**src/rtl/div_pkg.sv**
```systemverilog
// Shared types for the sequential divider: controller state encoding and
// the bit-length width helper used by numOfBit consumers.
package div_pkg;

    typedef enum logic [1:0] {
        IDLE  = 2'd0,
        SETUP = 2'd1,
        ITER  = 2'd2,
        DONE  = 2'd3
    } div_state_t;

    // Width needed to hold a bit-length in 0..dw inclusive.
    function automatic int len_w(input int dw);
        return $clog2(dw) + 1;
    endfunction

endpackage

```
**src/rtl/numOfBit.sv**
```systemverilog
// Bit-length of an unsigned value: MSB index + 1, or 0 when the value is 0.
// Purely combinational.
module numOfBit #(
    parameter int DATA_WIDTH = 16
) (
    input  logic [DATA_WIDTH-1:0]       data,
    output logic [$clog2(DATA_WIDTH):0] num
);

    localparam int LW = $clog2(DATA_WIDTH) + 1;

    // Ascending scan so the highest set bit wins.
    always_comb begin
        num = '0;
        for (int i = 0; i < DATA_WIDTH; i++) begin
            if (data[i]) begin
                num = LW'(i + 1);
            end
        end
    end

endmodule

```
**src/rtl/div_seq_ctrl.sv**
```systemverilog
// Unsigned shift-subtract divider, leading zeros skipped; result 1+N edges after accept.
// Result held in DONE until out_ready; no new operands accepted on the release cycle.
module div_seq_ctrl
    import div_pkg::*;
#(
    parameter int DATA_WIDTH = 16
) (
    input  logic                  clk,
    input  logic                  rst_n,
    input  logic                  in_valid,
    output logic                  in_ready,
    input  logic [DATA_WIDTH-1:0] dividend,
    input  logic [DATA_WIDTH-1:0] divisor,
    output logic                  out_valid,
    input  logic                  out_ready,
    output logic [DATA_WIDTH-1:0] quotient,
    output logic [DATA_WIDTH-1:0] remainder,
    output logic                  div_by_zero,
    output logic                  busy
);

    localparam int LEN_W = len_w(DATA_WIDTH);

    div_state_t state, nxt;

    logic [DATA_WIDTH-1:0] a_reg, b_reg;
    logic [DATA_WIDTH-1:0] rem_reg, wdiv, q_reg;
    logic [LEN_W-1:0]      len_a, len_b, shift, cnt;
    logic                  dz_reg, ov_reg, ge, early_exit;

    numOfBit #(.DATA_WIDTH(DATA_WIDTH)) u_len_a (.data(a_reg), .num(len_a));
    numOfBit #(.DATA_WIDTH(DATA_WIDTH)) u_len_b (.data(b_reg), .num(len_b));

    // Divisor-zero and short-dividend cases finish without any iterations.
    assign early_exit = (b_reg == '0) || (len_a < len_b);
    assign shift      = len_a - len_b;
    assign ge         = (rem_reg >= wdiv);

    always_ff @(posedge clk or negedge rst_n) begin
        if (!rst_n) begin
            state <= IDLE;
        end else begin
            state <= nxt;
        end
    end

    always_comb begin
        nxt = state;
        case (state)
            IDLE:    if (in_valid)  nxt = SETUP;
            SETUP:   nxt = early_exit ? DONE : ITER;
            ITER:    if (cnt == '0) nxt = DONE;
            DONE:    if (out_ready) nxt = IDLE;
            default: nxt = IDLE;
        endcase
    end

    always_ff @(posedge clk or negedge rst_n) begin
        if (!rst_n) begin
            a_reg   <= '0;
            b_reg   <= '0;
            rem_reg <= '0;
            wdiv    <= '0;
            q_reg   <= '0;
            cnt     <= '0;
            dz_reg  <= 1'b0;
            ov_reg  <= 1'b0;
        end else begin
            ov_reg <= (nxt == DONE);
            case (state)
                IDLE: begin
                    if (in_valid) begin
                        a_reg  <= dividend;
                        b_reg  <= divisor;
                        dz_reg <= 1'b0;
                    end
                end
                SETUP: begin
                    rem_reg <= a_reg;
                    if (b_reg == '0) begin
                        q_reg  <= '1;
                        dz_reg <= 1'b1;
                    end else if (len_a < len_b) begin
                        q_reg <= '0;
                    end else begin
                        q_reg <= '0;
                        wdiv  <= b_reg << shift;
                        cnt   <= shift;
                    end
                end
                ITER: begin
                    if (ge) begin
                        rem_reg <= rem_reg - wdiv;
                    end
                    q_reg <= {q_reg[DATA_WIDTH-2:0], ge};
                    wdiv  <= wdiv >> 1;
                    if (cnt != '0) begin
                        cnt <= cnt - LEN_W'(1);
                    end
                end
                default: ;
            endcase
        end
    end

    assign in_ready    = (state == IDLE);
    assign busy        = (state != IDLE);
    assign out_valid   = ov_reg;
    assign quotient    = q_reg;
    assign remainder   = rem_reg;
    assign div_by_zero = dz_reg;

endmodule

```
**config.mk**
```make
export PLATFORM = asap7
export DESIGN_NAME = div_seq_ctrl
export DESIGN_NICKNAME = d
export VERILOG_FILES = /design/src/rtl/div_pkg.sv /design/src/rtl/numOfBit.sv /design/src/rtl/div_seq_ctrl.sv
export SDC_FILE = /design/constraint.sdc
export NUM_CORES = 1
export LEC_CHECK = 0
export ABC_AREA = 1
export BUFFER_PORTS_ARGS = -buffer_cell BUFx2_ASAP7_75t_R
export CAP_MARGIN = 10
export CORE_MARGIN = 1.5
export CORE_UTILIZATION = 30
export CORNER = WC
export CTS_BUF_LIST = BUFx2_ASAP7_75t_R BUFx4_ASAP7_75t_R BUFx8_ASAP7_75t_R
export CTS_CLUSTER_DIAMETER = 40
export DETAILED_ROUTE_END_ITERATION = 6
export PLACE_DENSITY = 0.52
export SYNTH_ARGS = -nofsm -noshare
export SYNTH_HDL_FRONTEND = slang
export SYNTH_HIERARCHICAL = 1
export SYNTH_MINIMUM_KEEP_SIZE = 0
export SYNTH_SLANG_ARGS = --single-unit
```
**constraint.sdc**
```tcl
# times in ps, capacitances in fF
create_clock -name clk -period 2010 [get_ports clk]
set_clock_uncertainty 5 [all_clocks]
set_input_delay 402 -clock clk [delete_from_list [all_inputs] [get_ports clk]]
set_output_delay 402 -clock clk [all_outputs]
set_load 5 [all_outputs]
```
==> metrics.md, run 1 <==
| Metric | Value |
|---|---|
| Drc violations | 0 |
| Die X | 22.04 µm |
| Clock Latency Late Sink | 101 ps |
| Worst hold start | div_by_zero$_DFFE_PN0P_ |
| Rel. slew slack | 0.2919 |
| Top Usage Layer GRT | M2 |
| Die Y-Extent | 22.04 µm |
| Synth cell types | 36 |
| #FFs+latches synth | 89 |
| Commonest non-fill, non-tap cells in the layout | 144 x INVx1, 108 x NOR2x1, 98 x OAI21x1, 91 x AOI21x1 |
| Post-CTS Setup Repair Bufs | 0 |
| Required @ worst endpoint | 2077 ps |
| Actual slew at the worst max-slew pin | 226.6 ps |
| Finished Layout Cells | 1178 |
| Final period util | 0.4357 |
| Detailed placement HPWL | 2016 µm |
| Initial cell density of the core | 0.3026 |
| Placed instance count | 1162 |
| # Max-Cap Violations | 0 |
| Final Max Tran Viols | 0 |
| Crit Path Category | flip-flop to flip-flop |
| Vias per inst | 6.554 |
| # clock sinks | 89 |
| Clock Tree Buf Depth | 2 |
| Post_cts resized | 0 |
| Setup slack after layout | 1134 ps |
| GRT overflow | 0 |
| GRT Resource Usage Total | 0.06467 |
| Hold Crit Class | flip-flop to flip-flop |
| IO Port Bufs | 71 |
| Largest net degree at the start of global routing | 57 |
| Vias | 7721 |
| Outcome | complete, no violations |
| Share of cells above drive strength 1 | 0.2052 |
| Iter 0 DRT Violations | 236 |
| CTS clk-pin slew, worst paths | 41 ps |
| Cts hold-fix bufs | 0 |
| Vias in the first global route | 7091 |
| First-pass GRT wire length | 3960 µm |
| Setup TNS | 0 ps |
| Critical path launch point | a_reg[1]$_DFFE_PN0P_ |
| WHS | 78.52 ps |
| WL/cell | 2.128 µm |
| Reg-to-Reg Start | a_reg[1]$_DFFE_PN0P_ |
| Fillcell total | 1792 |
| FF+latch area | 33.74 µm² |
| CTS tree | built |
| Crit path time final | 875.7 ps |
| Num rows | 70 |
| F_max | 1142 MHz |
| Die area | 485.6 µm² |
| Dpl ws | 1134 ps |
| Post-Syn Instances | 889 |
| Synthesis-to-layout area growth | 11.56% |
| Number of buffers created by CTS | 9 |
| Synth warn | 34 |
| Drt first pass iters | 4 |
| Boundary Pins | 72 |
| CP Launch Type | flip-flop |
| Commonest non-fill, non-tap cell in the layout | INVx1 |
| RSZ-0062 raised after global routing | no |
| Final #Nets | 1072 |
| CP arrival | 942 ps |
| M4 Use GR | 0.01773 |
| Antenna Cells | 0 |
| GR Util M2 | 0.1670 |
| H-tree levels | 3 |
| CP Capture Type | flip-flop |
| Share of the yosys chip area belonging to registers | 0.3103 |
| M3 Use GR | 0.1180 |
| Final Setup Violations | 0 |
| DRT antenna net count | 0 |
| Netlist Area Pre-Place | 108.7 µm² |
| CTS root buf | BUFx4 |
| Area occupied by multi-input gates | 64.87 µm² |
| Final Hold Viols | 0 |
| CP Max Fanout | 15 |
| Routability-driven placement congestion ratio | 0.5595 |
| Final wirelength | 2507 µm |
| Synthesized area per cell | 0.1223 µm² |
| Core Box Area | 359.3 µm² |
==> cells by family (layout without fill, tap and decap cells) <==
family                   Yosys count  count (layout)  synth area share
other                              1              89         0.0004023
XOR/XNOR                          28              28           0.04144
flip-flops                        89              89            0.3103
AO/OA/AOI/OAI                    295             295            0.3094
buffers and inverters            194             255           0.09266
adder cells (fa/ha/maj)            3               3          0.005632
AND/OR/NAND/NOR                  279             279            0.2402
==> synthesized netlist by cell type, drive strengths merged <==
library cell	count	area share
AOI211	3	0.0048
OR3	5	0.0040
AO221	15	0.020
DFFASRHQN	89	0.31
NAND2	94	0.079
AND2	29	0.023
AOI22	9	0.012
OAI22	4	0.0054
XNOR2	14	0.021
OAI21	98	0.11
AO21	52	0.042
XOR2	14	0.021
OR4	2	0.0019
AND4	4	0.0038
NAND3	9	0.016
OR2	11	0.0099
AND3	14	0.011
TIEHI	1	0.00040
AO22	2	0.0024
NOR2	111	0.091
FA	3	0.0056
BUF	34	0.026
INV	160	0.067
AOI21	91	0.098
OA21	21	0.020
==> per-stage QoR <==
step / util / area (µm²)
floorplan: - / 112.6
global placement: 0.3332 / 119.7
detailed placement: 0.3332 / 119.7
CTS: 0.3376 / 121.3
global route: 0.3376 / 121.3
finish: 0.3376 / 121.3
==> layout make-up <==
cell class | count | area share
Multi-Input combinational cell | 605 | 0.5348
Sequential cell | 89 | 0.2782
Inverter | 160 | 0.06010
Timing Repair Buffer | 79 | 0.04820
Tap cell | 140 | 0.03366
Tie cell | 89 | 0.03210
Clock buffer | 12 | 0.01022
Clock inverter | 4 | 0.002765
==> critical path: stages (launching register included) <==
cell and delay, ps:
DFFASRHQNx1 123, INVx1 35, INVx1 23, AOI21x1 17, OAI21x1 22, AOI21x1 18
OAI21x1 22, NAND2x1 17, AOI21x1 29, INVx2 23, NAND2x2 28, FAx1 76
BUFx2 87, INVx1 87, BUFx2 83, OR4x1 79, OAI21x1 25, NOR2x1 21
AOI21x1 24
==> metal layers <==
metal	wire length, µm	vias up	share of wire
M7	0	-	0
M6	0	0	0
M5	47	0	0.019
M4	147	41	0.059
M3	1147	251	0.46
M2	1164	4382	0.46
M1	-	3047	-
==> final timing paths <==
path                                             to  slack, ps  depth (start not counted)
min reg2reg                 div_by_zero$_DFFE_PN0P_         79                          1
min                         div_by_zero$_DFFE_PN0P_         79                          1
min in group asynchronous  remainder[7]$_DFFE_PN0P_        337                          1
max in group asynchronous      b_reg[9]$_DFFE_PN0P_       1480                          2
max reg2reg                     wdiv[8]$_DFFE_PN0P_       1134                         18
max                             wdiv[8]$_DFFE_PN0P_       1134                         18
Power of run 1 is left out: the tool's default activity adds up to more than one toggle a clock period on the data nets, which glitch-free logic cannot reach.
==> run 2, diff against run 1 <==
Settings changed: ABC_AREA 1 to 0.
Clock period 2010 ps to 850 ps, I/O delays scaled along.
==> metrics.md, run 2 <==
| Metric | Value |
|---|---|
| Actual slew at the worst max-slew pin | 234.7 ps (+8.089 ps) |
| Core Box Area | 313.7 µm² (-13%) |
| Fillcell total | 1617 (-9.8%) |
| WL/cell | 2.312 µm (+8.6%) |
| Crit Path Category | flip-flop to flip-flop |
| Num rows | 65 (-7.1%) |
| Top-area cell type share of the netlist area | 0.3498 (+0.03945) |
| Final Max Tran Viols | 0 (unchanged) |
| #FFs+latches synth | 89 (unchanged) |
| Outcome | complete, no violations |
| CP Max Fanout | 4 (-11) |
| CTS clk-pin slew, worst paths | 51 ps (+10 ps) |
| Synth cell types | 46 (+28%) |
| DRT antenna net count | 0 (unchanged) |
| CP Capture Type | flip-flop |
| Boundary Pins | 72 (unchanged) |
| Final Hold Viols | 0 (unchanged) |
| Die X | 20.93 µm (-5.0%) |
| Most common cell in the synthesized netlist | INVx1 |
| Post-Syn Instances | 755 (-15%) |
| Final #Nets | 965 (-10%) |
| Cts hold-fix bufs | 0 (unchanged) |
| CP arrival | 893 ps (-49 ps) |
| CP Launch Type | flip-flop |
| RSZ-0062 raised after global routing | yes |
| FF+latch area | 33.74 µm² (unchanged) |
| Antenna Cells | 0 (unchanged) |
| Vias | 7586 (-1.7%) |
| Vias in the first global route | 6564 (-7.4%) |
| Synth warn | 34 (unchanged) |
| CP max stage delay | 108 ps (-15 ps) |
| Area occupied by multi-input gates | 53.86 µm² (-17%) |
| H-tree levels | 3 (unchanged) |
| Die Y-Extent | 20.93 µm (-5.0%) |
| Fin util | 0.3552 (+0.01762) |
| Final Setup Violations | 0 (unchanged) |
| Final period util | 0.9806 (+0.5449) |
| IO Port Bufs | 71 (unchanged) |
| Commonest non-fill, non-tap cell in the layout | INVx1 |
| Required @ worst endpoint | 910 ps (-1167 ps) |
| Synth area leader | DFFASRHQNx1 |
| First-pass GRT wire length | 3703 µm (-6.5%) |
| Synth top area cells | DFFASRHQNx1 35%, AO21x1 8.4%, AND2x2 6.7% |
| Asr flop ratio synth | 1.000 (unchanged) |
| Netlist Area Pre-Place | 96.46 µm² (-11%) |
| CTS root buf | BUFx4 |
| Top FF cell, synth | DFFASRHQNx1 |
| GRT overflow | 0 (unchanged) |
| Clock Latency Late Sink | 101 ps (about the same) |
| Final wirelength | 2453 µm (-2.2%) |
| CTS tree | built |
| # Max-Cap Violations | 0 (unchanged) |
| Iter 0 DRT Violations | 228 (-3.4%) |
| Share of cells above drive strength 1 | 0.3727 (+0.1675) |
| Initial cell density of the core | 0.3075 (+0.004867) |
| Die area | 438.1 µm² (-9.8%) |
| Reg2reg setup slack | 16 ps (-1118 ps) |
| GRT Resource Usage Total | 0.06692 (+0.002245) |
| Routability-driven placement congestion ratio | 0.5730 (+2.4%) |
| Rel. slew slack | 0.2666 (-0.02528) |
| Most frequent cells after synthesis | 117 x INVx1, 93 x AO21x1, 89 x DFFASRHQNx1 |
| Number of buffers created by CTS | 9 (unchanged) |
| Hold Crit Class | input pin to asynchronous set/reset pin |
| Drc violations | 0 (unchanged) |
| Synthesis-to-layout area growth | 15.52% |
| Crit-path cells | INVx2 > INVx2 > OA211x2 > OA21x2 > OA211x2 > OAI22x1 > INVx2 > OA31x2 > OA22x2 > AO21x1 > FAx1 > XNOR2x2 > XNOR2x2 > NOR2x1 > AND2x2 > AND4x1 > INVx1 > OA211x2 > AOI21x1 |
| Clock Tree Buf Depth | 2 (unchanged) |
| Crit path time final | 833.5 ps (-42.21 ps) |
| F_max | 1200 MHz (+5.1%) |
| Drt first pass iters | 4 (unchanged) |
| Detailed placement HPWL | 1920 µm (-4.8%) |
| # clock sinks | 89 (unchanged) |
| Commonest non-fill, non-tap cells in the layout | 113 x INVx1, 106 x BUFx2, 93 x AO21x1, 89 x DFFASRHQNx1, 89 x TIEHIx1 |
| CP max-delay cell | DFFASRHQNx1 |
| Synthesized area per cell | 0.1278 µm² (+4.5%) |
| Share of the yosys chip area belonging to registers | 0.3498 (+0.03945) |
| Largest net degree at the start of global routing | 57 (unchanged) |
| Vias per inst | 7.150 (+9.1%) |
-- run 2: layer usage --
metal,share of wire,wire length [µm],GRT usage
M4,0.083,204,0.01936
M7,0,0,0
M3,0.45,1095,0.1212
M6,0,0,0
M5,0.026,63,0.01439
M2,0.44,1090,0.1732
-- run 2: path summary, 6_finish.rpt --
kind,start,to,cells past startpoint
worst max-delay path,b_reg[4]$_DFFE_PN0P_,wdiv[1]$_DFFE_PN0P_,19
worst min-delay path,rst_n,quotient[4]$_DFFE_PN0P_,1
worst max register to register,b_reg[4]$_DFFE_PN0P_,wdiv[1]$_DFFE_PN0P_,19
worst min register to register,wdiv[0]$_DFFE_PN0P_,wdiv[0]$_DFFE_PN0P_,1
max in group asynchronous,rst_n,wdiv[2]$_DFFE_PN0P_,2
min in group clk,wdiv[0]$_DFFE_PN0P_,wdiv[0]$_DFFE_PN0P_,1
-- run 2: area by class of cell --
class | count | share of cell area
inverter | 124 | 0.05011
sequential | 89 | 0.3028
multi-input combinational | 500 | 0.4833
clock inverter | 7 | 0.01112
tap | 130 | 0.03402
timing repair buffer | 113 | 0.07549
clock buffer | 9 | 0.008243
tie | 89 | 0.03493
-- run 2: critical path: cells and delay by family (launching register included) --
kind | cells | cell delay (ps)
AO/OA/AOI/OAI | 9 | 356
flip-flops | 1 | 108
buffers and inverters | 4 | 73
XOR/XNOR | 2 | 114
AND/OR/NAND/NOR | 3 | 104
adder cells (fa/ha/maj) | 1 | 36
-- run 2: timing repair --
| action | in CTS | in global routing |
|---|---|---|
| setup buffers | 1 | 5 |
| pin swaps | 0 | 5 |
| setup endpoints to repair | 1 | 8 |
| gates resized for setup | 0 | 4 |
-- run 2: logic make-up after synthesis --
kind of cell,Yosys count,share of synthesized area
xor gates and xnor gates,31,0.05169
and+or+nand+nor,196,0.1870
other,1,0.0004534
AOI/OAI and AO/OA,263,0.3038
DFF,89,0.3498
buffers and inverters,165,0.09144
adders and majority gates,10,0.01587
-- run 2: per-stage QoR --
| step | area, µm² | instances | TNS (ps) | hold WS [ps] | worst slack [ps] |
|---|---|---|---|---|---|
| 3_5_place_dp | 108.8 | 1039 | 0 | 92.35 | 13.26 |
| 6_report | 111.4 | 1061 | 0 | 89.19 | 16.46 |
| 4_1_cts | 111.0 | 1056 | 0 | 89.96 | 3.010 |
| 3_3_place_gp | 108.8 | 1039 | 0 | 92.97 | 20.68 |
| 2_1_floorplan | 100.4 | 843 | -25.59 | 81.16 | -12.41 |
| 5_1_grt | 111.4 | 1061 | -18.74 | 85.64 | -11.10 |
Power of run 2 is left out for the same reason.
==> run 3, diff against run 2 <==
Settings changed: CORE_MARGIN 1.5 to 1.
==> metrics.md, run 3 (synthesis results as in run 2) <==
| Metric | Value |
|---|---|
| WL/cell | 2.235 µm (-3.3%) |
| Core Box Area | 318.5 µm² (+1.5%) |
| Fin util | 0.3498 (-0.005474) |
| # clock sinks | 89 (unchanged) |
| Initial cell density of the core | 0.3028 (-0.004659) |
| Crit Path Category | flip-flop to flip-flop |
| CP arrival | 898 ps (+4 ps) |
| Final Hold Viols | 0 (unchanged) |
| # Max-Cap Violations | 0 (unchanged) |
| Clock Tree Buf Depth | 2 (unchanged) |
| CP Launch Type | flip-flop |
| Crit-path cells | INVx2 > INVx1 > OA211x2 > OA21x2 > OA211x2 > OAI22x1 > INVx2 > OA21x2 > OA22x2 > AO21x1 > FAx1 > XNOR2x2 > XNOR2x2 > BUFx2 > OR3x1 > OR2x2 > OA211x2 > AOI21x1 |
| GRT overflow | 0 (unchanged) |
| Required @ worst endpoint | 915 ps (+5 ps) |
| CP max-delay cell | DFFASRHQNx1 |
| Antenna Cells | 0 (unchanged) |
| CTS clk-pin slew, worst paths | 51 ps (about the same) |
| Detailed placement HPWL | 1845 µm (-3.9%) |
| Die area | 397.2 µm² (-9.3%) |
| IO Port Bufs | 71 (unchanged) |
| Area occupied by multi-input gates | 53.86 µm² (unchanged) |
| Worst path most repeated cell | OA211x2 |
| Final period util | 0.9801 (about the same) |
| Drc violations | 0 (unchanged) |
| Final wirelength | 2374 µm (-3.2%) |
| Routability-driven placement congestion ratio | 0.5625 (-1.8%) |
| CP max stage delay | 108 ps (about the same) |
| Rel. slew slack | 0.4230 (+0.1565) |
| Reg2reg setup slack | 17 ps (about the same) |
| Outcome | complete, no violations |
| Crit path time final | 833.1 ps (-0.4312 ps) |
| Fillcell total | 1643 (+1.6%) |
| Actual slew at the worst max-slew pin | 184.6 ps (-50.07 ps) |
| Die X | 19.93 µm (-4.8%) |
| Final Setup Violations | 0 (unchanged) |
| CTS root buf | BUFx4 |
| Die Y-Extent | 19.93 µm (-4.8%) |
| GRT Resource Usage Total | 0.07285 (+0.005934) |
| CP Max Fanout | 4 (unchanged) |
| Num rows | 66 (+1.5%) |
| Final Max Tran Viols | 0 (unchanged) |
| CP Capture Type | flip-flop |
| Hold Crit Class | input pin to asynchronous set/reset pin |
| RSZ-0062 raised after global routing | yes |
| Dpl ws | 11.93 ps (-1.332 ps) |
| Clock Latency Late Sink | 101 ps (about the same) |
| Commonest non-fill, non-tap cells in the layout | 113 x INVx1, 106 x BUFx2, 93 x AO21x1, 89 x DFFASRHQNx1, 89 x TIEHIx1 |
| Synthesis-to-layout area growth | 15.49% (about the same) |
| F_max | 1200 MHz (about the same) |
| Final #Nets | 964 (-0.10%) |
| Commonest non-fill, non-tap cell in the layout | INVx1 |
| Largest net degree at the start of global routing | 52 (-8.8%) |
| Drt first pass iters | 4 (unchanged) |
| H-tree levels | 3 (unchanged) |
| Vias in the first global route | 6520 (-0.67%) |
| Setup slack after layout | 16.89 ps (+0.4312 ps) |
| Vias | 7519 (-0.88%) |
| CTS tree | built |
| Number of buffers created by CTS | 9 (unchanged) |
| Cts hold-fix bufs | 0 (unchanged) |
| First-pass GRT wire length | 3609 µm (-2.5%) |
| DRT antenna net count | 0 (unchanged) |
| CP delay by family, top | compound AO/OA/AOI/OAI gates |
| Share of cells above drive strength 1 | 0.3720 (-0.0006745) |
| Boundary Pins | 72 (unchanged) |
| FF+latch area | 33.74 µm² (unchanged) |
| Vias per inst | 7.080 (-0.98%) |
| Iter 0 DRT Violations | 275 (+21%) |
| WHS | 77.76 ps (-11.43 ps) |
| WP buf/inv | 4 (unchanged) |
run 3: cell types whose count changed in the layout (fill, tap and decap cells not counted):
| cell | before | now |
|---|---|---|
| BUFx5 | 0 | 1 |
| INVx4 | 0 | 2 |
| BUFx3 | 5 | 3 |
| CKINVDCx6p67 | 1 | 0 |
| INVx5 | 3 | 1 |
| CKINVDCx5p33 | 0 | 1 |
| INVx8 | 1 | 2 |
| INVx6 | 1 | 0 |
run 3: area by class of cell:
type | instances | area share
timing repair buffer | 112 | 0.07499
tap | 132 | 0.03455
tie | 89 | 0.03494
multi-input combinational | 500 | 0.4834
clock inverter | 7 | 0.01086
sequential | 89 | 0.3028
inverter | 124 | 0.05012
clock buffer | 9 | 0.008245
run 3: worst paths after layout:
| path | from | end | cells after the start |
|---|---|---|---|
| max in group asynchronous | rst_n | b_reg[9]$_DFFE_PN0P_ | 2 |
| min | rst_n | remainder[10]$_DFFE_PN0P_ | 1 |
| max reg2reg | b_reg[2]$_DFFE_PN0P_ | wdiv[0]$_DFFE_PN0P_ | 18 |
| min in group clk | dividend[6] | a_reg[6]$_DFFE_PN0P_ | 2 |
| min reg2reg | wdiv[0]$_DFFE_PN0P_ | wdiv[0]$_DFFE_PN0P_ | 1 |
| max | b_reg[2]$_DFFE_PN0P_ | wdiv[0]$_DFFE_PN0P_ | 18 |
run 3: through the flow:
stage          cell area, µm²  cells  setup TNS (ps)
3_3_place_gp            108.9   1041               0
2_1_floorplan           100.4    843          -25.59
5_1_grt                 111.4   1062          -18.15
4_1_cts                 111.0   1057               0
6_report                111.4   1062               0
3_5_place_dp            108.9   1041               0
run 3: metal layers:
metal | GRT usage | routed length (µm)
M4 | 0.01517 | 144
M6 | 0 | 0
M3 | 0.1345 | 1095
M7 | 0 | 0
M2 | 0.1909 | 1069
M5 | 0.01615 | 65
run 3: repair_timing:
| action | in CTS | in global routing |
|---|---|---|
| setup buffers | 0 | 5 |
| gates resized for setup | 0 | 3 |
| setup endpoints to repair | 0 | 13 |
Power of run 3 is left out for the same reason.
